`src/rtl/snoop_bus_arbiter.sv`:
```
// snoop_bus_arbiter: owns the shared snooping bus. It grants one L1 cache at a
// time and walks each coherence transaction through broadcast, snoop, optional
// write-back, memory read and completion.
// Build option: define ARB_FIXED_PRIORITY_EN for fixed lowest-index-wins
// arbitration; the default build arbitrates round-robin.
module snoop_bus_arbiter #(
    parameter int N       = 3,
    parameter int MEM_LAT = 2,
    parameter int AW      = 3
) (
    input  logic            clock,
    input  logic            reset,
    input  logic [N-1:0]    req,
    input  logic [2*N-1:0]  req_msg,
    input  logic [AW*N-1:0] req_addr,
    input  logic            wb_enable,
    input  logic [AW-1:0]   wb_addr,
    output logic [N-1:0]    gnt,
    output logic            bus_valid,
    output logic [1:0]      bus_msg,
    output logic [AW-1:0]   bus_addr,
    output logic            mem_we,
    output logic            mem_re,
    output logic [AW-1:0]   mem_addr,
    output logic [N-1:0]    done,
    output logic            busy
);

    localparam int         IW       = (N > 1) ? $clog2(N) : 1;
    localparam logic [3:0] CNT_LOAD = 4'(MEM_LAT - 1);
    localparam logic [1:0] MSG_INV  = 2'd3;

    typedef enum logic [2:0] {
        S_IDLE,
        S_BCAST,
        S_SNOOP,
        S_WB,
        S_MEM,
        S_DONE
    } state_t;

    state_t          state_q, state_d;
    logic [IW-1:0]   idx_q, idx_d;
    logic [1:0]      msg_q, msg_d;
    logic [AW-1:0]   addr_q, addr_d;
    logic            wb_q, wb_d;
    logic [AW-1:0]   wbaddr_q, wbaddr_d;
    logic [3:0]      cnt_q, cnt_d;

    logic [N-1:0]    elig;
    logic            any_elig;
    logic [IW-1:0]   win_idx;
    logic [1:0]      win_msg;
    logic [AW-1:0]   win_addr;

    // A cache competes only when it raises req with a real message.
    always_comb begin
        elig = '0;
        for (int i = 0; i < N; i++) begin
            elig[i] = req[i] && (req_msg[2*i +: 2] != 2'd0);
        end
    end

`ifdef ARB_FIXED_PRIORITY_EN
    // Fixed priority: scan from the top so the lowest eligible index is kept last.
    always_comb begin
        any_elig = 1'b0;
        win_idx  = '0;
        for (int i = N - 1; i >= 0; i--) begin
            if (elig[IW'(i)]) begin
                any_elig = 1'b1;
                win_idx  = IW'(i);
            end
        end
    end
`else
    logic [IW-1:0] ptr_q, ptr_d;

    // Round-robin: scan ptr+N down to ptr+1 so the nearest index after ptr wins.
    always_comb begin
        int j;
        any_elig = 1'b0;
        win_idx  = '0;
        j        = 0;
        for (int k = N; k >= 1; k--) begin
            j = (int'(ptr_q) + k) % N;
            if (elig[IW'(j)]) begin
                any_elig = 1'b1;
                win_idx  = IW'(j);
            end
        end
    end

    // The pointer moves to the cache that just completed.
    always_comb begin
        ptr_d = ptr_q;
        if (state_q == S_DONE) begin
            ptr_d = idx_q;
        end
    end

    // Round-robin pointer; reset value N-1 makes cache 0 the first candidate.
    always_ff @(posedge clock or posedge reset) begin
        if (reset) begin
            ptr_q <= IW'(N - 1);
        end else begin
            ptr_q <= ptr_d;
        end
    end
`endif

    // Pick out the winning cache's message and address slices.
    always_comb begin
        win_msg  = '0;
        win_addr = '0;
        for (int i = 0; i < N; i++) begin
            if (win_idx == IW'(i)) begin
                win_msg  = req_msg[2*i +: 2];
                win_addr = req_addr[AW*i +: AW];
            end
        end
    end

    // Transaction sequencer: next state and the latched transaction fields.
    always_comb begin
        state_d  = state_q;
        idx_d    = idx_q;
        msg_d    = msg_q;
        addr_d   = addr_q;
        wb_d     = wb_q;
        wbaddr_d = wbaddr_q;
        cnt_d    = cnt_q;
        case (state_q)
            S_IDLE: begin
                if (any_elig) begin
                    idx_d   = win_idx;
                    msg_d   = win_msg;
                    addr_d  = win_addr;
                    wb_d    = 1'b0;
                    state_d = S_BCAST;
                end
            end
            S_BCAST: begin
                state_d = S_SNOOP;
            end
            S_SNOOP: begin
                wb_d     = wb_enable;
                wbaddr_d = wb_addr;
                if (wb_enable) begin
                    state_d = S_WB;
                end else if (msg_q == MSG_INV) begin
                    state_d = S_DONE;
                end else begin
                    state_d = S_MEM;
                    cnt_d   = CNT_LOAD;
                end
            end
            S_WB: begin
                if (msg_q == MSG_INV) begin
                    state_d = S_DONE;
                end else begin
                    state_d = S_MEM;
                    cnt_d   = CNT_LOAD;
                end
            end
            S_MEM: begin
                if (cnt_q == 4'd0) begin
                    state_d = S_DONE;
                end else begin
                    cnt_d = cnt_q - 4'd1;
                end
            end
            S_DONE: begin
                state_d = S_IDLE;
            end
            default: begin
                state_d = S_IDLE;
            end
        endcase
    end

    // State and transaction registers; reset abandons any transaction in flight.
    always_ff @(posedge clock or posedge reset) begin
        if (reset) begin
            state_q  <= S_IDLE;
            idx_q    <= '0;
            msg_q    <= '0;
            addr_q   <= '0;
            wb_q     <= 1'b0;
            wbaddr_q <= '0;
            cnt_q    <= '0;
        end else begin
            state_q  <= state_d;
            idx_q    <= idx_d;
            msg_q    <= msg_d;
            addr_q   <= addr_d;
            wb_q     <= wb_d;
            wbaddr_q <= wbaddr_d;
            cnt_q    <= cnt_d;
        end
    end

    // Outputs decode from registered state only, so reset clears them at once.
    always_comb begin
        gnt       = '0;
        done      = '0;
        bus_valid = 1'b0;
        bus_msg   = '0;
        bus_addr  = '0;
        mem_we    = 1'b0;
        mem_re    = 1'b0;
        mem_addr  = '0;
        busy      = (state_q != S_IDLE);
        for (int i = 0; i < N; i++) begin
            gnt[i]  = (state_q != S_IDLE) && (idx_q == IW'(i));
            done[i] = (state_q == S_DONE) && (idx_q == IW'(i));
        end
        case (state_q)
            S_BCAST: begin
                bus_valid = 1'b1;
                bus_msg   = msg_q;
                bus_addr  = addr_q;
            end
            S_WB: begin
                mem_we   = 1'b1;
                mem_addr = wbaddr_q;
            end
            S_MEM: begin
                // The counter still holds its load value only in the first MEM cycle.
                mem_re   = (cnt_q == CNT_LOAD);
                mem_addr = addr_q;
            end
            default: begin
            end
        endcase
    end

endmodule

```
`config.mk`:
```
export PLATFORM = asap7
export DESIGN_NAME = snoop_bus_arbiter
export DESIGN_NICKNAME = d
export VERILOG_FILES = /design/src/rtl/snoop_bus_arbiter.sv
export SDC_FILE = /design/constraint.sdc
export NUM_CORES = 1
export LEC_CHECK = 0
export BUFFER_PORTS_ARGS = -buffer_cell BUFx2_ASAP7_75t_R
export CAP_MARGIN = 20
export CORE_AREA = 1 1 6.7 9.1
export CORNER = TC
export DETAILED_ROUTE_END_ITERATION = 7
export DIE_AREA = 0 0 7.7 10.1
export MAX_ROUTING_LAYER = M5
export PLACE_DENSITY_LB_ADDON = 0.05
export SLEW_MARGIN = 30
export SYNTH_ARGS = -nofsm -noshare
export SYNTH_HDL_FRONTEND = slang
export SYNTH_SLANG_ARGS = --single-unit
```
`constraint.sdc`:
```
# times in ps, capacitances in fF
create_clock -name clock -period 320 [get_ports clock]
set_input_delay 16 -clock clock [delete_from_list [all_inputs] [get_ports clock]]
set_output_delay 16 -clock clock [all_outputs]
set_load 0.5 [all_outputs]
```
# Word-level counts from Yosys, hierarchy flattened
# Cells that the tools add are included.
# word_totals
wordCells	89
inputBits	24
output_inout_bits	18
reg_bits	19
# op_classes
mux	36
n_addsub	4
div_mod_pow	3
n_reduce_logical	21
eq_ne	15
magnitude_cmp	3
# ops
operator	count
32-bit by 3-bit remainder unit with 32-bit output (second input constant)	3
3-bit 2-to-1 mux	7
3-bit one-hot mux with 5 select lines	1
2-bit 2-to-1 mux	7
1-bit 2-to-1 mux	13
2-bit by 4-bit less-than comparator with 1-bit output (second input constant)	3
4-bit 2-to-1 mux	3
4-bit one-hot mux with 3 select lines	1
1-bit logical AND	9
2-bit inequality test (second input constant)	4
2-bit by 2-bit adder with 3-bit output (second input constant)	2
1-bit binary-select mux with 2-bit select	3
2-bit equality test (second input constant)	3
3-bit by 2-bit equality test with 1-bit output (second input constant)	2
3-bit equality test (second input constant)	2
3-bit one-hot mux with 2 select lines	1
2-bit nonzero test	3
3-bit nonzero test	2
2-bit by 1-bit equality test with 1-bit output (second input constant)	2
4-bit by 1-bit equality test with 1-bit output (second input constant)	1
2-bit zero test	2
4-bit zero test	1
2-bit AND reduction	2
4-bit by 1-bit subtractor with 4-bit output (second input constant)	1
other kinds (4)	4

# Logic depth before layout (Yosys ltp)
# Gate-level depths: netlist (run 1).
# logic_depth
word_depth	12
depth_mapped	7
mapped_depth_nobuf	5

# Worst setup path before layout (run 1)
# OpenSTA, ideal clock, no wires.
# synth_path
path_type	reg2reg
start	register state_q[2]
end	register msg_q[0]
arrival_time_ps	225.1
slack_ps	75.9
n_path_buf	1
required_time_ps	301.0
synth_period_minus_slack_ps	244.1
stages_incl_launch_ff	7
setup_ps	19.0
path_cell_list	DFFASRHQNx1 AND3x4 INVx6 AO31x2 BUFx12f OR3x1 OA31x2
# synth_between
elab_chain_cells	2
# synth_rtl
element	line	text
start: declaration	42	state_t state_q, state_d;
start signal: assignment	193	state_q <= state_d;
3-bit zero test	133	case (state_q)
2-bit AND reduction (no source line)	n/a	
end signal: assignment	195	msg_q <= msg_d;
end: declaration	44	logic [1:0] msg_q, msg_d;
# Every way passes these cells.
# A chain may end at the register's enable or synchronous reset.

# Worst setup path after layout (run 1)
# layout_path
start	register state_q[2]
end	output port bus_valid
# layout_between
elab_chain_cells	2
# layout_rtl
element	line	text
3-bit by 1-bit equality test with 1-bit output	218	case (state_q)
1-bit 2-to-1 mux	218	
end: declaration	19	output logic bus_valid,
# Every way passes these cells.

==> impl_metrics.csv, run 1 <==
group,metric,value,unit
worst_setup_path,cpLargestDelayFamily,"buffers and inverters",
logic_synthesis,synth_area_per_cell,0.135,µm²
worst_setup_path,crit_fanout,7,
logic_synthesis,synth_area,21.3,µm²
timing,fin_crit_sh,0.924,
worst_setup_path,ff2ff_path_depth,5,
timing,fin_tns_setup,0,ps
drt,dr_total_vias,1666,
floorplanning,die_area,77.8,µm²
logic_synthesis,ys_top_cells_by_area,"DFFASRHQNx1 (34%), NAND2x1 (7.4%), AND3x1 (6.2%)",
floorplanning,initial_utilization,0.480,
worst_setup_path,r2r_start,"state_q[2]",
logic_synthesis,netlist_instances,158,
worst_setup_path,r2r_setup_slack,47,ps
clocking,clock_latency,48,ps
run_status,status,"complete, no violations",
timing,finalSetupViolCount,0,
clocking,htreeDepth,1,
logic_synthesis,ys_ff_latch,19,
timing,grt_setup_unrepaired,"no",
finish,postLayoutCellArea,26.9,µm²
power,cellPowerDensity,16600,mW/mm²
worst_setup_path,cpMostUsedCell,"INVx1",
finish,drive_above_1_share,0.404,
floorplanning,ios,42,
logic_synthesis,synth_top_area_cell,"DFFASRHQNx1",
grt,grt_max_degree,20,
drt,drt-m2-wl,144,µm
timing,drv_slew,0,
drt,drt_wl_total,453,µm
finish,num_antenna_cells,0,
finish,area_growth,26.4,%
worst_setup_path,cp.buffers_inverters,3,
clocking,clockRootBuffer,"BUFx2",
logic_synthesis,synth_ff_type,"DFFASRHQNx1",
floorplanning,core,44.4,µm²
run,maxCapViolCount,0,
floorplanning,die_x,7.70,µm
timing,holdWs,1.05,ps
clocking,clk_pin_slew,39,ps
drt,via_per_inst,5.93,
grt,grt_use_total,0.0951,
worst_setup_path,crit_required,304,ps
logic_synthesis,yosys_warnings,1,
timing,skew,6.47,ps
timing,finalWorstSetupSlack,24.2,ps
min_path,hold_class,"input port to asynchronous set/reset pin",
drt,wire_per_inst,1.61,µm
drt,dr.pass1.iters,2,
worst_setup_path,cp.arrival,280,ps
clocking,cts_buffers,3,
placement,postPlaceCellArea,26.1,µm²
timing,hold_violations,0,
placement,dpl.hpwl,387,µm
clocking,cts.repair.resized,0,
timing,finalCriticalPeriod,296,ps
timing,fmax,3.38,GHz
floorplanning,die_h,10.1,µm
power,ir_drop,6.97,mV
drt,dr_wl_m4,28,µm
finish,num-nets-final,248,
drt,postRouteAntennaNets,0,
placement,portBuffers,41,
worst_setup_path,reg2reg_to,"addr_q[1]",
placement,post-place-ws,57.0,ps
power,power_leakage,18.0,nW
grt,grt_pass1_vias,1698,
drt,drt-initial-drc-count,44,
worst_setup_path,end_kind,"primary output",
worst_setup_path,cp-start-kind,"flip-flop",
placement,place.gp.congestion,0.564,
timing,tightest_slew,166,ps
clocking,cts.sink_count,19,
worst_setup_path,cp_slowest_cell,"DFFASRHQNx1",
drt,drcViolationCount,0,
worst_setup_path,path_cells,"INVx1 -> OR3x1 -> INVx1 -> BUFx2",
grt,grt_overflow_total,0,
clocking,cts_tree,"done",
drt,dr_wl_m3,261,µm
logic_synthesis,ys_async_sr_fraction,1.00,
logic_synthesis,ys_types,31,
worst_setup_path,critical_path_class,"flip-flop to primary output",
logic_synthesis,yosysSeqAreaShare,0.338,
clocking,cts_buffer_depth,2,
timing,max-slew-margin-rel,0.482,
worst_setup_path,cp_slowest_stage_delay,86,ps
grt,grt_first_pass_wirelength,738,µm
floorplanning,num_rows,29,
logic_synthesis,synth_top_area_frac,0.338,
## routing by layer
layer / part of all wire / track usage / vias to the layer above
M1: - / - / 678
M2: 0.32 / 0.129 / 895
M3: 0.58 / 0.178 / 70
M4: 0.062 / 0.0193 / 23
M5: 0.042 / 0.0222 / 0
M6: 0 / - / 0
M7: 0 / - / -
## state kept, by name, indices dropped and copies added, names as in the netlist
signal,flops
addr_q,3
wbaddr_q,3
idx_q,2
cnt_q,4
state_q,3
msg_q,2
ptr_q,2
## synthesized netlist by cell type, types with 2 or more instances
cell         instances
OAI21x1              4
NAND2x1             18
OR3x1                7
OA21x2              10
NOR2x1               9
OR4x1                2
OA211x2              5
AO21x1               6
AND3x1              15
INVx1               16
DFFASRHQNx1         19
AND2x2               5
OA31x2               5
OAI22x1              3
AND4x2               2
AND4x1              11
AO32x1               2
BUFx2                4
AO211x2              3
## power by group
| group | total, mW | switching (mW) | internal (mW) |
|---|---|---|---|
| Combinational | 0.260 | 0.124 | 0.137 |
| Clock | 0.0349 | 0.0236 | 0.0113 |
| Sequential | 0.152 | 0.0427 | 0.110 |
| Total | 0.448 | 0.190 | 0.257 |
## cell type report
| type | instances | area, µm² |
|---|---|---|
| fill | 264 | 17.5 |
| timing repair buffer | 50 | 3.66 |
| clock buffer | 3 | 0.219 |
| tap | 58 | 1.69 |
| sequential | 19 | 7.20 |
| inverter | 17 | 0.816 |
| clock inverter | 1 | 0.0875 |
| tie | 19 | 0.831 |
| multi-input combinational | 114 | 12.4 |
## per-stage QoR
stage	utilization	std cells	power, mW
6_report	0.607	281	0.448
5_1_grt	0.607	281	0.465
4_1_cts	0.605	280	0.450
3_5_place_dp	0.587	269	0.414
3_3_place_gp	0.587	269	0.411
2_1_floorplan	-	176	0.373
## worst max-delay path by stage
stage                     cells past startpoint         to       start
after global routing                          4  bus_valid  state_q[2]
after global placement                        5  addr_q[0]  state_q[2]
after detailed placement                      5  addr_q[1]  state_q[2]
final                                         4  bus_valid  state_q[2]
after CTS                                     4  bus_valid  state_q[2]
after floorplan                               6   msg_q[0]  state_q[2]
## placed cells by master (no fill, tap or decap), types with 2 or more instances in the layout
cell type and n:
AND4x1 11, AND2x2 5, INVx1 16, OA211x2 5
AO211x2 3, NAND2x1 18, OR3x1 7, AND4x2 2
DFFASRHQNx1 19, TIEHIx1 19, OAI22x1 3, OAI21x1 4
AND3x1 15, AO32x1 2, OR4x1 2, AO21x1 6
NOR2x1 9, BUFx2 52, OA21x2 10, OA31x2 5
## cell families after synthesis
family / after synthesis / synth area share
flops: 19 / 0.338
buf+inv: 24 / 0.0766
other cells: 1 / 0.00205
compound gates: 42 / 0.267
xor+xnor: 1 / 0.00752
simple gates: 71 / 0.308
## what timing repair did
action | in CTS | in global routing
hold buffers | 7 | 1
setup endpoints to repair | 0 | 0
setup buffers | 0 | 0
hold endpoints to repair | 5 | 1
Power figures use the tool's default switching activity.
==> run 2: changes to the inputs <==
--- a/config.mk
+++ b/config.mk
@@ -5,6 +5,7 @@
 export SDC_FILE = /design/constraint.sdc
 export NUM_CORES = 1
 export LEC_CHECK = 0
+export ABC_AREA = 1
 export BUFFER_PORTS_ARGS = -buffer_cell BUFx2_ASAP7_75t_R
 export CAP_MARGIN = 20
 export CORE_AREA = 1 1 6.7 9.1
==> run 2 against run 1 <==
Effect of this change:
- first-iteration DRC count shrank 55%
- total power grew 16%
- core utilization grew 3.1 points
- sequential power shrank 9%
- clock skew shrank 2.0 ps
- wire length shrank 14%
- sequential share of layout area shrank 1.3 points
- critical path depth grew 1
- maximum frequency grew 0.28%
- cell area grew 5.1%
- largest cell class unchanged
- non-clock buffer count grew 7
- setup slack gained 0.84 ps
==> impl_metrics.csv, run 2 <==
group,metric,value,unit
clocking,clock_latency,46,ps
drt,drt-initial-drc-count,20,
placement,place.gp.congestion,0.546,
finish,final_common_cell,"BUFx2",
floorplanning,die_h,10.1,µm
finish,largest_reg_flops,4,
drt,drcViolationCount,0,
logic_synthesis,ys_async_sr_fraction,1.00,
power,sw_frac_of_total,0.484,
power,power.combinational.fraction,0.668,
clocking,cts_tree,"done",
drt,dr_wl_m3,212,µm
logic_synthesis,netlist_instances,181,
timing,fin_tns_setup,0,ps
worst_setup_path,end_kind,"primary output",
finish,num_antenna_cells,0,
finish,layout.cells.non_filler,315,
floorplanning,initial_utilization,0.488,
logic_synthesis,ys_types,26,
worst_setup_path,cp-start-kind,"flip-flop",
floorplanning,die_area,77.8,µm²
logic_synthesis,yosysSeqAreaShare,0.332,
drt,wire_per_inst,1.23,µm
clocking,cts_buffer_depth,2,
logic_synthesis,synth_top_area_frac,0.332,
timing,hold_violations,0,
finish,num-nets-final,282,
timing,finalSetupViolCount,0,
placement,dp.cells,301,
floorplanning,die_x,7.70,µm
timing,finalCriticalPeriod,295,ps
logic_synthesis,yosys.cell_count.top_type,"INVx1",
worst_setup_path,crit_required,304,ps
power,cellPowerDensity,18400,mW/mm²
power,power_frac_clock,0.066,
floorplanning,num_rows,29,
run_status,status,"complete, no violations",
placement,portBuffers,41,
logic_synthesis,synthTopCellsByCount,"INVx1 (29), NOR2x1 (25), NAND2x1 (22), DFFASRHQNx1 (19), AND3x1 (16)",
timing,fin_crit_sh,0.922,
drt,via_per_inst,5.22,
logic_synthesis,ys_top_cells_by_area,"DFFASRHQNx1 (33%), NOR2x1 (10%), NAND2x1 (8.9%)",
timing,drv_slew,0,
floorplanning,ios,42,
floorplanning,core,44.4,µm²
timing,grt_setup_unrepaired,"no",
clocking,htreeDepth,1,
min_path,hold_class,"input port to flip-flop",
clocking,cts.sink_count,19,
placement,dpl.hpwl,325,µm
logic_synthesis,yosys_warnings,1,
drt,dr_total_vias,1645,
drt,dr.pass1.iters,4,
drt,dr_wl_m4,17,µm
logic_synthesis,synth_top_area_cell,"DFFASRHQNx1",
clocking,post-cts-setup-buffers,0,
grt,grt_overflow_total,0,
grt,grt_max_degree,20,
power,switchingPower,0.252,mW
clocking,cts_buffers,3,
clocking,clockRootBuffer,"BUFx2",
worst_setup_path,crit_fanout,9,
grt,grt_use_total,0.0860,
worst_setup_path,cp.arrival,279,ps
power,power_leakage,19.2,nW
power,ir_drop,6.91,mV
timing,fmax,3.39,GHz
finish,area_growth,30.7,%
clocking,postCtsHoldBufs,10,
worst_setup_path,critical_path_class,"flip-flop to primary output",
finish,final_cell_mix,"BUFx2 (55), INVx1 (29), NOR2x1 (25), NAND2x1 (22)",
drt,postRouteAntennaNets,0,
clocking,cts.repair.resized,0,
finish,drive_above_1_share,0.331,
timing,skew,4.46,ps
grt,grt_pass1_vias,1636,
clocking,clk_pin_slew,31,ps
logic_synthesis,ys_ff_latch,19,
power,pwr-share-seq,0.266,
logic_synthesis,synth_area,21.7,µm²
drt,drt-m2-wl,138,µm
logic_synthesis,synth_area_per_cell,0.120,µm²
timing,max-slew-margin-rel,0.729,
finish,regMostFlops,"cnt_q",
timing,tightest_slew,86.8,ps
run,maxCapViolCount,0,
grt,grt_first_pass_wirelength,673,µm
logic_synthesis,synth_ff_type,"DFFASRHQNx1",
power,p_int,0.269,mW
drt,drt_wl_total,388,µm
run 2: through the flow:
step	area, µm²	utilization	hold WS (ps)	power (mW)	setup WS, ps
floorplan	22.5	-	23.2	0.429	50.2
global placement	27.3	0.615	41.8	0.488	35.5
detailed placement	27.3	0.615	41.9	0.491	33.8
CTS	28.3	0.638	2.48	0.526	22.8
global route	28.3	0.638	1.72	0.547	11.4
finish	28.3	0.638	4.19	0.521	25.0
run 2: kinds of logic (layout without fill, tap and decap cells):
family / after synthesis / count (layout) / synth area share
other cells: 1 / 19 / 0.00202
xor+xnor: 1 / 1 / 0.00807
buf+inv: 39 / 97 / 0.0955
compound gates: 38 / 38 / 0.192
flops: 19 / 19 / 0.332
simple gates: 83 / 83 / 0.370
run 2: worst max-delay path, stage by stage (launching register included):
cell and delay [ps]:
DFFASRHQNx1 80, INVx1 22, OR3x1 41, INVx2 25, AND5x1 44, BUFx2 19
run 2: worst paths after layout:
kind / startpoint / end / slack [ps] / depth (start not counted)
max in group asynchronous: reset / ptr_q[1] / 273 / 4
max reg2reg: ptr_q[0] / addr_q[0] / 32 / 8
min: wb_enable / state_q[1] / 4 / 3
min in group asynchronous: reset / cnt_q[0] / 6 / 4
min reg2reg: cnt_q[3] / cnt_q[3] / 57 / 1
max: state_q[1] / mem_re / 25 / 5
run 2: metal layers:
metal  track usage  vias up  part of all wire
M7               -        -                 0
M6               -        0                 0
M5          0.0320        0             0.054
M4          0.0107       27             0.044
M3           0.146       67              0.55
M2           0.130      845              0.36
M1               -      706                 -
run 2: area by class of cell:
cell class              instances  area (µm²)
flip-flops and latches         19        7.20
multi-input cells             122        12.4
clock buffers                   4       0.292
inverters                      36        1.71
well taps                      58        1.69
repair buffers                 57        4.24
fillers                       276        16.1
tie cells                      19       0.831
run 2: power groups by stage:
stage	Combinational (mW)	Clock, mW	Sequential (mW)
3_3_place_gp	0.347	0	0.141
4_1_cts	0.352	0.0348	0.139
2_1_floorplan	0.288	0	0.140
6_report	0.348	0.0341	0.139
3_5_place_dp	0.349	0	0.142
5_1_grt	0.368	0.0372	0.141
==> run 3: changes to the inputs <==
==> constraint.sdc (replaced) <==
# times in ps, capacitances in fF
create_clock -name clock -period 320 [get_ports clock]
set_input_delay 80 -clock clock [delete_from_list [all_inputs] [get_ports clock]]
set_output_delay 80 -clock clock [all_outputs]
set_load 0.5 [all_outputs]
==> run 3 against run 2 <==
Effect of this change:
- the flow now finishes with violations (negative setup slack)
- sequential share of layout area about the same
- count of clock-buffer cells in the layout unchanged
- setup slack worse by 27 ps
- die area is the same
- final cell count shrank 1.6%
- hold slack improved by 44 ps
- flip-flop and latch count stayed put
- global-route usage shrank 0.063 points
- highest routed layer unchanged
==> impl_metrics.csv, run 3 (same netlist as run 2, synthesis figures left out) <==
group,metric,value,unit
run_status,status,"finished, violations left",
run_status,violations,"negative setup slack",
power,cellPowerDensity,19300,mW/mm²
drt,drcViolationCount,0,
finish,postLayoutCellArea,28.3,µm²
finish,num-nets-final,277,
worst_setup_path,cp-startpoint,"state_q[0]",
floorplanning,die_x,7.70,µm
drt,dr_total_vias,1629,
run,maxCapViolCount,0,
finish,regMostFlops,"cnt_q",
floorplanning,ios,42,
finish,area_growth,30.6,%
floorplanning,num_rows,29,
finish,num_antenna_cells,0,
drt,drt_wl_total,395,µm
grt,grt_use_m2,0.127,
drt,postRouteAntennaNets,0,
worst_setup_path,critical_path_class,"flip-flop to primary output",
timing,finalCriticalPeriod,322,ps
placement,dp.cells,300,
grt,grt_use_m4,0.00803,
finish,layout.cells.non_filler,310,
timing,finalWorstSetupSlack,-2.43,ps
worst_setup_path,reg2reg_to,"addr_q[0]",
floorplanning,initial_utilization,0.488,
finish,multi_input_area,12.4,µm²
grt,gr-max-usage-layer,"M3",
power,power.combinational.fraction,0.667,
grt,grt_pass1_vias,1614,
floorplanning,die_h,10.1,µm
clocking,cts.sink_count,19,
placement,portBuffers,41,
worst_setup_path,crit_end,"mem_re",
power,ir_drop,7.85,mV
power,power,0.545,mW
timing,fmax,3.10,GHz
power,power_frac_clock,0.083,
clocking,cts_tree,"done",
clocking,htreeDepth,1,
placement,postPlaceCellArea,27.3,µm²
floorplanning,die_area,77.8,µm²
grt,grt_use_m3,0.150,
drt,via_per_inst,5.25,
worst_setup_path,ff2ff_path_depth,8,
clocking,postCtsHoldBufs,0,
grt,grt_use_total,0.0854,
clocking,clock_latency,46,ps
power,pwr-share-seq,0.250,
finish,regArea,7.20,µm²
timing,max-slew-margin-rel,0.679,
min_path,hold_class,"input port to asynchronous set/reset pin",
placement,place.gp.congestion,0.562,
finish,final_common_cell,"BUFx2",
timing,hold_violations,0,
grt,grt_max_degree,13,
worst_setup_path,end_kind,"primary output",
timing,finalSetupViolCount,4,
finish,fin_util,0.638,
timing,fin_crit_sh,1.01,
timing,skew,4.24,ps
timing,tightest_slew,103,ps
worst_setup_path,cp-start-kind,"flip-flop",
timing,fin_tns_setup,-3.46,ps
worst_setup_path,crit_fanout,6,
drt,dr.pass1.iters,2,
clocking,clockRootBuffer,"BUFx2",
finish,fillers,292,
power,power_leakage,19.8,nW
power,sw_frac_of_total,0.472,
worst_setup_path,crit_required,240,ps
clocking,cts_buffers,3,
power,switchingPower,0.257,mW
clocking,cts_buffer_depth,2,
finish,final_cell_mix,"BUFx2 (43), INVx1 (29), NOR2x1 (24), NAND2x1 (22)",
timing,grt_setup_unrepaired,"yes",
grt,grt_overflow_total,0,
timing,drv_slew,0,
worst_setup_path,r2r_setup_slack,30,ps
power,p_int,0.288,mW
placement,post-place-ws,32.9,ps
timing,holdWs,48.1,ps
clocking,clk_pin_slew,35,ps
floorplanning,core,44.4,µm²
drt,drt-initial-drc-count,34,
finish,largest_reg_flops,4,
worst_setup_path,r2r_start,"ptr_q[0]",
drt,wire_per_inst,1.27,µm
worst_setup_path,cp.arrival,242,ps
finish,drive_above_1_share,0.325,
placement,dpl.hpwl,340,µm
grt,grt_first_pass_wirelength,670,µm
==> run 3: changes by cell type in the layout (fill, tap and decap cells not counted), sizes merged <==
cell	delta
BUF	-5
==> run 3: worst min-delay path by stage <==
stage	startpoint	endpoint	slack (ps)	cells past startpoint
floorplan	cnt_q[3]	cnt_q[3]	56	1
finish	reset	ptr_q[0]	48	2
detailed placement	cnt_q[3]	cnt_q[3]	60	1
global placement	cnt_q[3]	cnt_q[3]	61	1
CTS	wb_enable	state_q[1]	49	2
global route	wb_enable	state_q[1]	47	2
==> run 3: final cells by class <==
type                            instances  share of cell area
Clock buffer                            4              0.0149
Tie cell                               19              0.0294
Sequential cell                        19               0.254
Tap cell                               58              0.0597
Timing Repair Buffer                   52               0.142
Multi-Input combinational cell        122               0.439
Inverter                               36              0.0602
==> run 3: power by group through the flow <==
stage | Sequential (mW) | Clock, mW | Combinational [mW]
5_1_grt | 0.139 | 0.0478 | 0.383
3_5_place_dp | 0.140 | 0 | 0.350
2_1_floorplan | 0.140 | 0 | 0.288
4_1_cts | 0.137 | 0.0462 | 0.363
3_3_place_gp | 0.140 | 0 | 0.349
6_report | 0.136 | 0.0452 | 0.363
==> run 3: critical path, cell delays in order, from the launching register on <==
cell and delay [ps]:
DFFASRHQNx1 69, INVx2 16, OR3x1 35, INVx2 17
AND5x1 41, BUFx3 18
==> run 3: timing repair <==
| item | CTS | global route |
|---|---|---|
| gates resized for setup | 1 | 2 |
| pin swaps | 1 | 1 |
| endpoints found under the setup margin | 7 | 8 |
| setup buffers | 5 | 1 |
==> run 3: layer usage <==
layer	vias up	routed length, µm
M3	63	221
M2	843	140
M7	-	0
M4	27	13
M5	0	20
M6	0	0
M1	696	-
